==> src/rtl/pc_fetch_pkg.sv <==
// ----------------------------------------------------------------------------
// pc_fetch_pkg
// Shared definitions for the PC fetch controller slice.
//   fetch_state_e         : controller state encoding (IDLE/FETCH/HOLD/TRAP)
//   INSTR_BYTES           : instruction width in bytes (word fetch)
//   DEFAULT_RESET_VECTOR  : default address loaded into pc on reset
//   is_word_aligned()     : true when an address is instruction aligned
// ----------------------------------------------------------------------------
package pc_fetch_pkg;

    localparam int          INSTR_BYTES          = 4;
    localparam logic [31:0] DEFAULT_RESET_VECTOR = 32'h0000_0000;

    typedef enum logic [1:0] {
        ST_IDLE  = 2'd0,
        ST_FETCH = 2'd1,
        ST_HOLD  = 2'd2,
        ST_TRAP  = 2'd3
    } fetch_state_e;

    function automatic logic is_word_aligned(input logic [31:0] addr);
        return (addr & 32'(INSTR_BYTES - 1)) == 32'd0;
    endfunction

endpackage

==> src/rtl/pc_fetch_ctrl_pc_target_mux.sv <==
// ----------------------------------------------------------------------------
// pc_target_mux
// Selects the candidate next pc: the redirect target when branchTaken is set,
// otherwise the sequential pcNext. Also reports whether the redirect target is
// misaligned.
//
// Build option (macro PC_MISALIGN_TRAP_EN):
//   defined   : target passed through unmodified, misalignment reported so the
//               controller can trap.
//   undefined : target low bits forced to zero, misalignment never reported.
//
// Ports:
//   branchTaken      in   redirect select
//   branchTarget     in   redirect address
//   pcNext           in   sequential address (pc + 4)
//   nextPc           out  selected candidate address
//   targetMisaligned out  redirect target is not word aligned
// ----------------------------------------------------------------------------
module pc_target_mux
    import pc_fetch_pkg::*;
(
    input  logic        branchTaken,
    input  logic [31:0] branchTarget,
    input  logic [31:0] pcNext,
    output logic [31:0] nextPc,
    output logic        targetMisaligned
);

`ifdef PC_MISALIGN_TRAP_EN
    // A misaligned target is never loaded; the controller traps instead.
    assign nextPc           = branchTaken ? branchTarget : pcNext;
    assign targetMisaligned = branchTaken && !is_word_aligned(branchTarget);
`else
    // Masking the byte-offset bits makes every redirect land on a word.
    logic [31:0] aligned_target;
    assign aligned_target   = branchTarget & ~32'(INSTR_BYTES - 1);
    assign nextPc           = branchTaken ? aligned_target : pcNext;
    assign targetMisaligned = 1'b0;
`endif

endmodule

==> src/rtl/pc_fetch_ctrl.sv <==
// ----------------------------------------------------------------------------
// pc_fetch_ctrl
// Program counter and instruction fetch controller. Issues one word fetch per
// cycle at pc, advances on each completed handshake, holds while the pipeline
// stalls and redirects on taken branches (squashing any wrong-path fetch).
//
// Build option: PC_MISALIGN_TRAP_EN -- when defined, a misaligned redirect
// target parks the controller in TRAP with a sticky misaligned flag until
// reset; when undefined, targets are silently word aligned.
//
// Ports:
//   clock         in   clock, rising edge
//   reset         in   synchronous active-high reset
//   pcNext        in   pc + 4 from the external PC adder
//   branchTaken   in   redirect request
//   branchTarget  in   redirect address
//   stall         in   pipeline cannot accept an instruction
//   imemReady     in   instruction memory completes the request this cycle
//   pc            out  current fetch address
//   imemReq       out  fetch request
//   imemAddr      out  fetch address (equals pc)
//   fetchValid    out  instruction at pc delivered this cycle
//   misaligned    out  sticky misaligned-redirect fault
// ----------------------------------------------------------------------------
module pc_fetch_ctrl
    import pc_fetch_pkg::*;
#(
    parameter logic [31:0] RESET_VECTOR = DEFAULT_RESET_VECTOR
) (
    input  logic        clock,
    input  logic        reset,
    input  logic [31:0] pcNext,
    input  logic        branchTaken,
    input  logic [31:0] branchTarget,
    input  logic        stall,
    input  logic        imemReady,
    output logic [31:0] pc,
    output logic        imemReq,
    output logic [31:0] imemAddr,
    output logic        fetchValid,
    output logic        misaligned
);

    localparam logic [1:0] IDLE  = ST_IDLE;
    localparam logic [1:0] FETCH = ST_FETCH;
    localparam logic [1:0] HOLD  = ST_HOLD;
    localparam logic [1:0] TRAP  = ST_TRAP;

    logic [1:0]  state_reg, state_next;
    logic [31:0] pc_reg, pc_next;
    logic        misaligned_reg, misaligned_next;

    logic [31:0] cand_pc;
    logic        cand_misaligned;
    logic        handshake;

    pc_target_mux u_target_mux (
        .branchTaken      (branchTaken),
        .branchTarget     (branchTarget),
        .pcNext           (pcNext),
        .nextPc           (cand_pc),
        .targetMisaligned (cand_misaligned)
    );

    // Reset also masks the request combinationally so an in-flight fetch is
    // dropped in the very cycle reset is asserted.
    assign imemReq    = (state_reg == FETCH) && !stall && !reset;
    assign handshake  = imemReq && imemReady;
    // A redirect squashes the delivery even if memory completes the request.
    assign fetchValid = handshake && !branchTaken;

    assign pc         = pc_reg;
    assign imemAddr   = pc_reg;
    assign misaligned = misaligned_reg;

    always_comb begin
        state_next      = state_reg;
        pc_next         = pc_reg;
        misaligned_next = misaligned_reg;
        case (state_reg)
            IDLE: state_next = FETCH;
            FETCH, HOLD: begin
                if (branchTaken) begin
                    if (cand_misaligned) begin
                        state_next      = TRAP;
                        misaligned_next = 1'b1;
                    end else begin
                        // Redirect wins over stall; a still-present stall is
                        // seen again next cycle from FETCH.
                        state_next = FETCH;
                        pc_next    = cand_pc;
                    end
                end else if (state_reg == HOLD) begin
                    if (!stall) begin
                        state_next = FETCH;
                    end
                end else if (stall) begin
                    state_next = HOLD;
                end else if (imemReady) begin
                    pc_next = cand_pc;
                end
            end
            TRAP: state_next = TRAP;
            default: state_next = IDLE;
        endcase
    end

    always_ff @(posedge clock) begin
        if (reset) begin
            state_reg      <= IDLE;
            pc_reg         <= RESET_VECTOR;
            misaligned_reg <= 1'b0;
        end else begin
            state_reg      <= state_next;
            pc_reg         <= pc_next;
            misaligned_reg <= misaligned_next;
        end
    end

endmodule

==> config.mk <==
export PLATFORM = asap7
export DESIGN_NAME = pc_fetch_ctrl
export DESIGN_NICKNAME = d
export VERILOG_FILES = /design/src/rtl/pc_fetch_pkg.sv /design/src/rtl/pc_fetch_ctrl_pc_target_mux.sv /design/src/rtl/pc_fetch_ctrl.sv
export SDC_FILE = /design/constraint.sdc
export NUM_CORES = 1
export LEC_CHECK = 0
export BUFFER_PORTS_ARGS = -buffer_cell BUFx2_ASAP7_75t_R
export CAP_MARGIN = 20
export CORE_MARGIN = 1
export CORE_UTILIZATION = 47
export CORNER = BC
export CTS_CLUSTER_DIAMETER = 25
export DETAILED_ROUTE_END_ITERATION = 7
export GPL_ROUTABILITY_DRIVEN = 0
export PLACE_DENSITY = 0.93
export SKIP_CTS_REPAIR_TIMING = 1
export SLEW_MARGIN = 5
export SYNTH_ARGS = -nofsm -noshare
export SYNTH_HDL_FRONTEND = slang
export SYNTH_SLANG_ARGS = --single-unit
==> constraint.sdc <==
# times in ps, capacitances in fF
create_clock -name clock -period 171 [get_ports clock]
set_input_delay 8.55 -clock clock [delete_from_list [all_inputs] [get_ports clock]]
set_output_delay 8.55 -clock clock [all_outputs]
set_load 2 [all_outputs]
==> results of run 1 <==
-- per-stage QoR --
stage / hold slack (ps) / cells / setup WS [ps] / power, uW
4_1_cts: -12.3 / 424 / -12.6 / 791
6_report: -0.175 / 490 / -2.01 / 831
2_1_floorplan: 17.5 / 265 / 28.5 / 564
3_3_place_gp: 31.0 / 416 / 18.0 / 639
5_1_grt: 0.0510 / 490 / -7.46 / 859
3_5_place_dp: 31.2 / 416 / 14.4 / 643
-- worst min path at each step --
| stage | from | to | slack [ps] |
|---|---|---|---|
| CTS | pcNext[31] | imemAddr[31]$_SDFFE_PP0P_ | -12 |
| floorplan | pcNext[8] | imemAddr[8]$_SDFFE_PP0P_ | 18 |
| detailed placement | pcNext[23] | imemAddr[23]$_SDFFE_PP0P_ | 31 |
| finish | branchTarget[15] | imemAddr[15]$_SDFFE_PP0P_ | -0.2 |
| global placement | pcNext[23] | imemAddr[23]$_SDFFE_PP0P_ | 31 |
| global route | branchTarget[4] | imemAddr[4]$_SDFFE_PP0P_ | 0.05 |
-- power by group --
| group | switching, uW | internal (uW) |
|---|---|---|
| clock | 99.3 | 57.3 |
| sequential | 15.0 | 334 |
| combinational | 156 | 170 |
-- layout make-up --
| cell class | count | area [um2] |
|---|---|---|
| clock buffer | 7 | 0.510 |
| clock inverter | 1 | 0.0729 |
| fill | 322 | 20.5 |
| inverter | 37 | 1.65 |
| multi-input combinational | 141 | 17.0 |
| sequential | 34 | 9.91 |
| tap | 60 | 1.75 |
| tie | 1 | 0.0437 |
| timing repair buffer | 209 | 15.5 |
-- worst reg2reg max path: stages (launching register included) --
cell and delay, ps:
DFFHQNx1 47, INVx2 9, BUFx3 15, OR3x1 23, BUFx3 24, AND2x2 22
AOI221x1 10
-- synthesized netlist by cell type, types with 2 or more instances --
library cell  instances
INVx2                 2
BUFx3                 3
DFFHQNx1             34
NOR2x1                2
AOI221x1             30
AND3x1                3
BUFx4f                3
BUFx2                46
AND5x1                2
AO21x1                3
INVx1                35
AND2x2               64
AOI21x1              32
-- cells by family (layout without fill, tap and decap cells) --
family,Yosys count,count (layout),share of synthesized area
buffers and inverters,89,254,0.173
AND/OR/NAND/NOR,73,73,0.198
AO/OA/AOI/OAI,66,66,0.314
flip-flops,34,34,0.305
adder cells (fa/ha/maj),1,1,0.00403
other,1,1,0.00134
XOR/XNOR,1,1,0.00493
-- placed cells by master (no fill, tap or decap) --
cell and n:
AND5x1 2, AND2x4 1, INVx2 2, AOI221x1 30, AO21x1 3, AND2x2 63, OR3x1 1, BUFx2 201
AND3x1 3, MAJx2 1, XOR2x2 1, DFFHQNx1 34, BUFx3 14, NAND2x1 1, INVx1 35, TIELOx1 1
NOR2x1 2, BUFx6f 1, INVx3 1, AO21x2 1, AOI21x1 32
-- per-layer routing --
layer	routed length [um]	vias up
M2	254	1418
M6	0	0
M7	0	-
M4	71	82
M1	-	1168
M5	79	0
M3	410	203
==> results.tsv, run 1 <==
stage	metric	value	unit
final_layout	layout-drive-gt1-share	0.665	
final_layout	largest_register_ffs	32	
timing	worstMarginPinSlew	96.1	ps
final_layout	utilization	0.694	
final_layout	stdcell_area	46.5	um2
cts	path_clk_slew	23	ps
flow_run	maxCapViolCount	0	
setup_path	cp-end-kind	output pin	
final_layout	insertedDiodeCount	0	
cts	tritoncts	done	
cts	clock_latency	36	ps
floorplanning	core-area	66.9	um2
global_routing	grt_max_degree	25	
synthesis	synth_area	32.5	um2
cts	htreeDepth	2	
route	firstDrtPassIters	3	
power	leakage	0.0273	uW
timing	setup_slack	-2.01	ps
power	irDropWorstVdd	0.00501	V
global_routing	grt_pass1_vias	2792	
route	drtAntennaViolNets	0	
min_path	hold_path.class	in2reg	
timing	rsz0062_at_grt	true	
timing	finalMaxSlewViolations	0	
timing	period_needed	173	ps
setup_path	critPathLaunchType	flop	
floorplanning	dieHeight	10.3	um
synthesis	async_reset_ff_frac	0	
global_routing	grt_pass1_wl	1.18	mm
synthesis	syn_inst	265	
cts	cts.sinks	34	
synthesis	yosysTopAreaCellShare	0.305	
route	viasPerCell	5.86	
global_routing	track_usage	0.0841	
route	route.detailed.drc	0	
setup_path	cp_max_fo	6	
route	wl_per_cell	1.67	um
setup_path	reg2reg_from	state_reg[0]$_SDFFE_PP0P_	
setup_path	worstSetupStartpoint	state_reg[0]$_SDFFE_PP0P_	
outcome	status	complete, but fails checks	
setup_path	path_common_cell	AND3x1	
route	first_iter_violations	16	
setup_path	reg2reg_to	imemAddr[15]$_SDFFE_PP0P_	
setup_path	max_stage_delay	46	ps
setup_path	reg2reg_slack	9	ps
placement	post-dp-hpwl	589	um
timing	max_slew_margin	0.700	
cts	numCtsBuffers	5	
setup_path	arrival	164	ps
final_layout	area_growth	42.9	%
synthesis	yosysSeqAreaShare	0.305	
global_routing	busiest_layer	M3	
route	vias	2871	
synthesis	synthFlopType	DFFHQNx1	
floorplanning	io_pins	136	
floorplanning	die_w	10.3	um
timing	fin_skew	1.72	ps
setup_path	cp_data_required_time	162	ps
timing	max_freq	5.78	GHz
setup_path	cp_slowest_cell	DFFHQNx1	
timing	min_period_over_period	1.01	
synthesis	yosys.area.top_type	DFFHQNx1	
global_routing	grtUsagem2	0.157	
setup_path	worst-path-buf-inv	2	
timing	whs	-0.175	ps
synthesis	yosys-top-cells-area	DFFHQNx1, AOI221x1, AND2x2	
power	power.density	17900	mW/mm2
setup_path	rr_worst_depth	6	
setup_path	crit_path_end	fetchValid	
setup_path	crit_path_cell_trace	INVx2, AND2x4, AND3x1, AND3x1, BUFx3	
floorplanning	initial_core_util	0.486	
synthesis	synth_nets	334	
global_routing	overflow	0	
route	wirelength	817	um
synthesis	avgSynthCellArea	0.123	um2
timing	tns	-2.01	ps
outcome	failed_checks	hold timing, setup timing	
global_routing	gr-usage-m3	0.163	
synthesis	synth.distinct_cells	19	
floorplanning	num_rows	30	
floorplanning	dieArea	106	um2
setup_path	critPathTopFamily	simple AND/OR/NAND/NOR gates	
placement	port_buffers	132	
global_routing	use_m4	0.0374	
synthesis	ys_seq_elements	34	
setup_path	critical_path_depth	5	
cts	clock_path_buffers	2	
min_path	whs_path_depth	4	
timing	finalHoldViolCount	1	
final_layout	nets	498	
timing	setup_viol	1	
synthesis	synth_warnings	1	
setup_path	worstSetupPathType	reg2out	
cts	clock-root-buffer	BUFx2	
placement	placedInstanceArea	41.0	um2
Power figures use the tool's default switching activity.
==> run 2, diff against run 1 <==
--- a/config.mk
+++ b/config.mk
@@ -8,12 +8,13 @@
 export BUFFER_PORTS_ARGS = -buffer_cell BUFx2_ASAP7_75t_R
 export CAP_MARGIN = 20
 export CORE_MARGIN = 1
-export CORE_UTILIZATION = 47
+export CORE_UTILIZATION = 48
 export CORNER = BC
+export CTS_BUF_LIST = BUFx2_ASAP7_75t_R
 export CTS_CLUSTER_DIAMETER = 25
 export DETAILED_ROUTE_END_ITERATION = 7
 export GPL_ROUTABILITY_DRIVEN = 0
-export PLACE_DENSITY = 0.93
+export PLACE_DENSITY = 0.95
 export SKIP_CTS_REPAIR_TIMING = 1
 export SLEW_MARGIN = 5
 export SYNTH_ARGS = -nofsm -noshare
==> run 2 against run 1 <==
  * The flow finishes with violations (setup timing)
  * Critical endpoint unchanged
  * Design area is 1.6% higher
  * Sequential power barely moved
  * Utilization increased by 2.0 points
  * Cell count rose by 1.8%
  * Global-route usage up 0.47 points
  * Largest cell class unchanged
  * Maximum frequency down 1.7%
  * First-iteration DRC count increased by 100%
  * Register-to-register slack worse by 5 ps
==> results.tsv, run 2 (synthesized netlist as in run 1, its figures left out) <==
stage	metric	value	unit
placement	port_buffers	132	
timing	max_slew_margin	0.775	
placement	place_ws	15.5	ps
final_layout	largest_register_ffs	32	
cts	clock_path_buffers	2	
timing	setup_slack	-5.04	ps
timing	finalMaxSlewViolations	0	
cts	path_clk_slew	24	ps
flow_run	maxCapViolCount	0	
setup_path	cp_data_required_time	162	ps
final_layout	nets	507	
min_path	hold_path.class	in2reg	
setup_path	arrival	167	ps
final_layout	layout-drive-gt1-share	0.672	
power	power.density	17600	mW/mm2
timing	max_freq	5.68	GHz
timing	min_period_over_period	1.03	
setup_path	rr_worst_depth	6	
setup_path	crit_path_end	fetchValid	
timing	finalHoldViolCount	0	
route	firstDrtPassIters	4	
setup_path	worstSetupStartpoint	state_reg[0]$_SDFFE_PP0P_	
timing	rsz0062_at_grt	true	
final_layout	layout_common_cells	BUFx2, AND2x2, INVx1	
timing	period_needed	176	ps
outcome	status	complete, but fails checks	
route	vias	2985	
global_routing	track_usage	0.0888	
cts	htreeDepth	2	
global_routing	grt_pass1_vias	2745	
setup_path	cp-end-kind	output pin	
setup_path	worstSetupPathType	reg2out	
outcome	failed_checks	setup timing	
global_routing	grt_max_degree	35	
timing	fin_skew	2.59	ps
global_routing	grt_pass1_wl	1.18	mm
timing	tns	-5.04	ps
floorplanning	core-area	66.0	um2
final_layout	insertedDiodeCount	0	
route	viasPerCell	5.98	
setup_path	reg2reg_from	state_reg[0]$_SDFFE_PP0P_	
final_layout	area_growth	45.1	%
route	drtAntennaViolNets	0	
setup_path	reg2reg_to	imemAddr[23]$_SDFFE_PP0P_	
floorplanning	dieHeight	10.2	um
placement	post-dp-hpwl	602	um
setup_path	critPathLaunchType	flop	
timing	setup_viol	1	
timing	worstMarginPinSlew	72.1	ps
route	wirelength	845	um
timing	whs	2.26	ps
final_layout	final_common_cell	BUFx2	
route	route.detailed.drc	0	
final_layout	utilization	0.715	
setup_path	cp_max_fo	6	
power	irDropWorstVdd	0.00540	V
power	leakage	0.0278	uW
cts	clock-root-buffer	BUFx2	
global_routing	overflow	0	
floorplanning	num_rows	30	
floorplanning	io_pins	136	
cts	numCtsBuffers	5	
floorplanning	die_w	10.2	um
route	wl_per_cell	1.69	um
floorplanning	initial_core_util	0.492	
cts	cts.sinks	34	
cts	clock_latency	38	ps
cts	tritoncts	done	
floorplanning	dieArea	105	um2
route	first_iter_violations	32	
setup_path	reg2reg_slack	5	ps
==> run 2: changes by cell type in the layout (fill, tap and decap cells not counted) <==
cell | before | now
INVx2 | 2 | 5
INVx3 | 1 | 0
BUFx6f | 1 | 3
BUFx2 | 201 | 208
BUFx3 | 14 | 12
==> run 2: layout make-up <==
type | count | area (um2)
repair buffers | 218 | 16.3
well taps | 60 | 1.75
tie cells | 1 | 0.0437
flip-flops and latches | 34 | 9.91
multi-input cells | 141 | 17.0
inverters | 37 | 1.65
fillers | 331 | 18.9
clock inverters | 3 | 0.175
clock buffers | 5 | 0.365
==> run 2: where the power goes <==
part           internal [uW]  switching [uW]  total (uW)  leakage (uW)
sequential               334            14.8         348       0.00550
combinational            175             158         333        0.0220
clock                   45.4             106         151      0.000315
==> run 2: how the worst min path moves through the flow <==
stage / start / end / slack, ps / depth (start not counted)
2_1_floorplan: pcNext[8] / imemAddr[8]$_SDFFE_PP0P_ / 18 / 2
3_3_place_gp: pcNext[5] / imemAddr[5]$_SDFFE_PP0P_ / 31 / 3
3_5_place_dp: pcNext[18] / imemAddr[18]$_SDFFE_PP0P_ / 31 / 3
4_1_cts: pcNext[18] / imemAddr[18]$_SDFFE_PP0P_ / -12 / 3
5_1_grt: branchTarget[8] / imemAddr[8]$_SDFFE_PP0P_ / 0.8 / 4
6_report: branchTarget[8] / imemAddr[8]$_SDFFE_PP0P_ / 2 / 4
==> run 2: per-layer routing <==
metal	GRT usage	wire length, um	vias up
M1	-	-	1186
M2	0.143	240	1497
M3	0.184	434	220
M4	0.0537	96	82
M5	0.0563	72	0
M6	0	0	0
M7	0	0	-
==> run 2: critical path, cell delays in order, from the launching register on <==
cell	delay, ps
DFFHQNx1	47
INVx2	11
AND2x4	17
AND3x1	21
AND3x1	19
BUFx3	14
==> run 2: stage by stage <==
step | instances | power [uW] | area [um2]
after CTS | 423 | 787 | 41.5
final | 499 | 833 | 47.2
after detailed placement | 415 | 645 | 41.0
after global routing | 499 | 859 | 47.2
after floorplan | 265 | 564 | 32.5
after global placement | 415 | 640 | 41.0
==> run 3, diff against run 2 <==
--- a/config.mk
+++ b/config.mk
@@ -15,6 +15,7 @@
 export DETAILED_ROUTE_END_ITERATION = 7
 export GPL_ROUTABILITY_DRIVEN = 0
 export PLACE_DENSITY = 0.95
+export SETUP_SLACK_MARGIN = 40.0
 export SKIP_CTS_REPAIR_TIMING = 1
 export SLEW_MARGIN = 5
 export SYNTH_ARGS = -nofsm -noshare
==> run 3 against run 2 <==
  * Count of clock-buffer cells in the layout up 1
  * Setup slack better by 0.057 ps
  * Routed wire length is 5.3% higher
  * The flow finishes with violations (hold timing, setup timing)
  * Combinational power is essentially flat
  * Sequential share of layout area is essentially flat
  * Highest routed layer unchanged
==> results.tsv, run 3 (synthesized netlist as in run 1, its figures left out) <==
stage	metric	value	unit
final_layout	layout_common_cells	BUFx2, AND2x2, INVx1	
floorplanning	dieHeight	10.2	um
timing	period_needed	176	ps
global_routing	track_usage	0.0903	
cts	path_clk_slew	25	ps
final_layout	largest_register_ffs	32	
power	p_sw	280	uW
final_layout	fin_cells	496	
route	firstDrtPassIters	4	
outcome	failed_checks	hold timing, setup timing	
global_routing	grt_pass1_wl	1.18	mm
route	route.detailed.drc	0	
cts	htreeDepth	2	
timing	rsz0062_at_grt	true	
floorplanning	initial_core_util	0.492	
placement	port_buffers	132	
timing	worstMarginPinSlew	59.2	ps
final_layout	nets	504	
power	seqPwrFrac	0.415	
placement	place_ws	15.6	ps
timing	max_slew_margin	0.815	
cts	cts.sinks	34	
flow_run	maxCapViolCount	0	
placement	dp.cells	416	
timing	min_period_over_period	1.03	
power	switching_share	0.333	
route	wl_per_cell	1.79	um
power	irDropWorstVdd	0.00465	V
timing	max_freq	5.68	GHz
cts	numCtsBuffers	5	
floorplanning	dieArea	105	um2
global_routing	grt_pass1_vias	2736	
power	p_int	560	uW
timing	finalHoldViolCount	1	
global_routing	overflow	0	
route	m4WireLength	99	um
cts	clock_latency	38	ps
floorplanning	core-area	66.0	um2
floorplanning	num_rows	30	
route	vias	2971	
timing	setup_viol	1	
timing	setup_slack	-4.99	ps
floorplanning	io_pins	136	
route	dr.max_layer_used	M5	
route	viasPerCell	5.99	
timing	fin_skew	3.91	ps
route	wirelength_m2	249	um
route	drtAntennaViolNets	0	
route	first_iter_violations	48	
power	leakage	0.0279	uW
placement	post-dp-hpwl	611	um
setup_path	cp_max_fo	6	
outcome	status	complete, but fails checks	
power	power.density	17800	mW/mm2
power	power_frac_comb	0.400	
floorplanning	die_w	10.2	um
setup_path	cp-end-kind	output pin	
cts	clock-root-buffer	BUFx2	
final_layout	insertedDiodeCount	0	
min_path	hold_path.class	in2reg	
setup_path	reg2reg_slack	17	ps
setup_path	worstSetupPathType	reg2out	
setup_path	critPathLaunchType	flop	
final_layout	final_common_cell	BUFx2	
global_routing	grt_max_degree	20	
route	m3WireLength	457	um
power	p_clk_frac	0.186	
cts	clock_path_buffers	2	
timing	finalMaxSlewViolations	0	
route	wirelength	890	um
final_layout	area_growth	45.0	%
power	p_total	841	uW
cts	tritoncts	done	
setup_path	cp_data_required_time	162	ps
final_layout	layout-drive-gt1-share	0.670	
setup_path	arrival	167	ps
timing	whs	-0.815	ps
==> run 3: changes by cell type in the layout (fill, tap and decap cells not counted) <==
cell	change
BUFx2	-6
BUFx6f	+2
BUFx3	+2
INVx2	-1
==> run 3: cell type report <==
type                       count  area (um2)
tie                            1      0.0437
inverter                      37        1.65
multi-input combinational    141        17.0
tap                           60        1.75
timing repair buffer         215        16.2
fill                         335        18.9
sequential                    34        9.91
clock buffer                   6       0.437
clock inverter                 2       0.117
==> run 3: power groups by stage <==
stage                     registers, uW  clock network (uW)  logic [uW]
after detailed placement            360                   0         285
after global placement              360                   0         280
after global routing                350                 163         350
final                               349                 156         336
after floorplan                     358                   0         208
after CTS                           349                 156         286
==> run 3: routing by layer <==
layer / GRT usage / vias to the layer above
M4: 0.0429 / 91
M1: - / 1180
M3: 0.187 / 224
M5: 0.0596 / 0
M2: 0.153 / 1476
M6: 0 / 0
M7: 0 / -
==> run 3: through the flow <==
stage                     area, um2  hold slack (ps)  TNS, ps   util
final                          47.2           -0.815    -4.99  0.714
after global routing           47.2            0.724    -9.50  0.714
after floorplan                32.7             17.7        0      -
after CTS                      41.6            -12.2    -13.1  0.630
after global placement         41.1             31.1        0  0.622
after detailed placement       41.1             31.5        0  0.622
==> run 3: final timing paths <==
kind	startpoint	end	cells past startpoint
worst max-delay path	state_reg[0]$_SDFFE_PP0P_	fetchValid	5
worst min-delay path	branchTarget[6]	imemAddr[6]$_SDFFE_PP0P_	4
worst max register to register	state_reg[1]$_SDFFE_PP0P_	imemAddr[17]$_SDFFE_PP0P_	5
worst min register to register	imemAddr[0]$_SDFFE_PP0P_	imemAddr[0]$_SDFFE_PP0P_	2
==> run 3: critical path, stage by stage, from the launching register on <==
cell and delay [ps]:
DFFHQNx1 44, INVx2 11, AND2x4 18, AND3x1 21, AND3x1 19, BUFx3 15
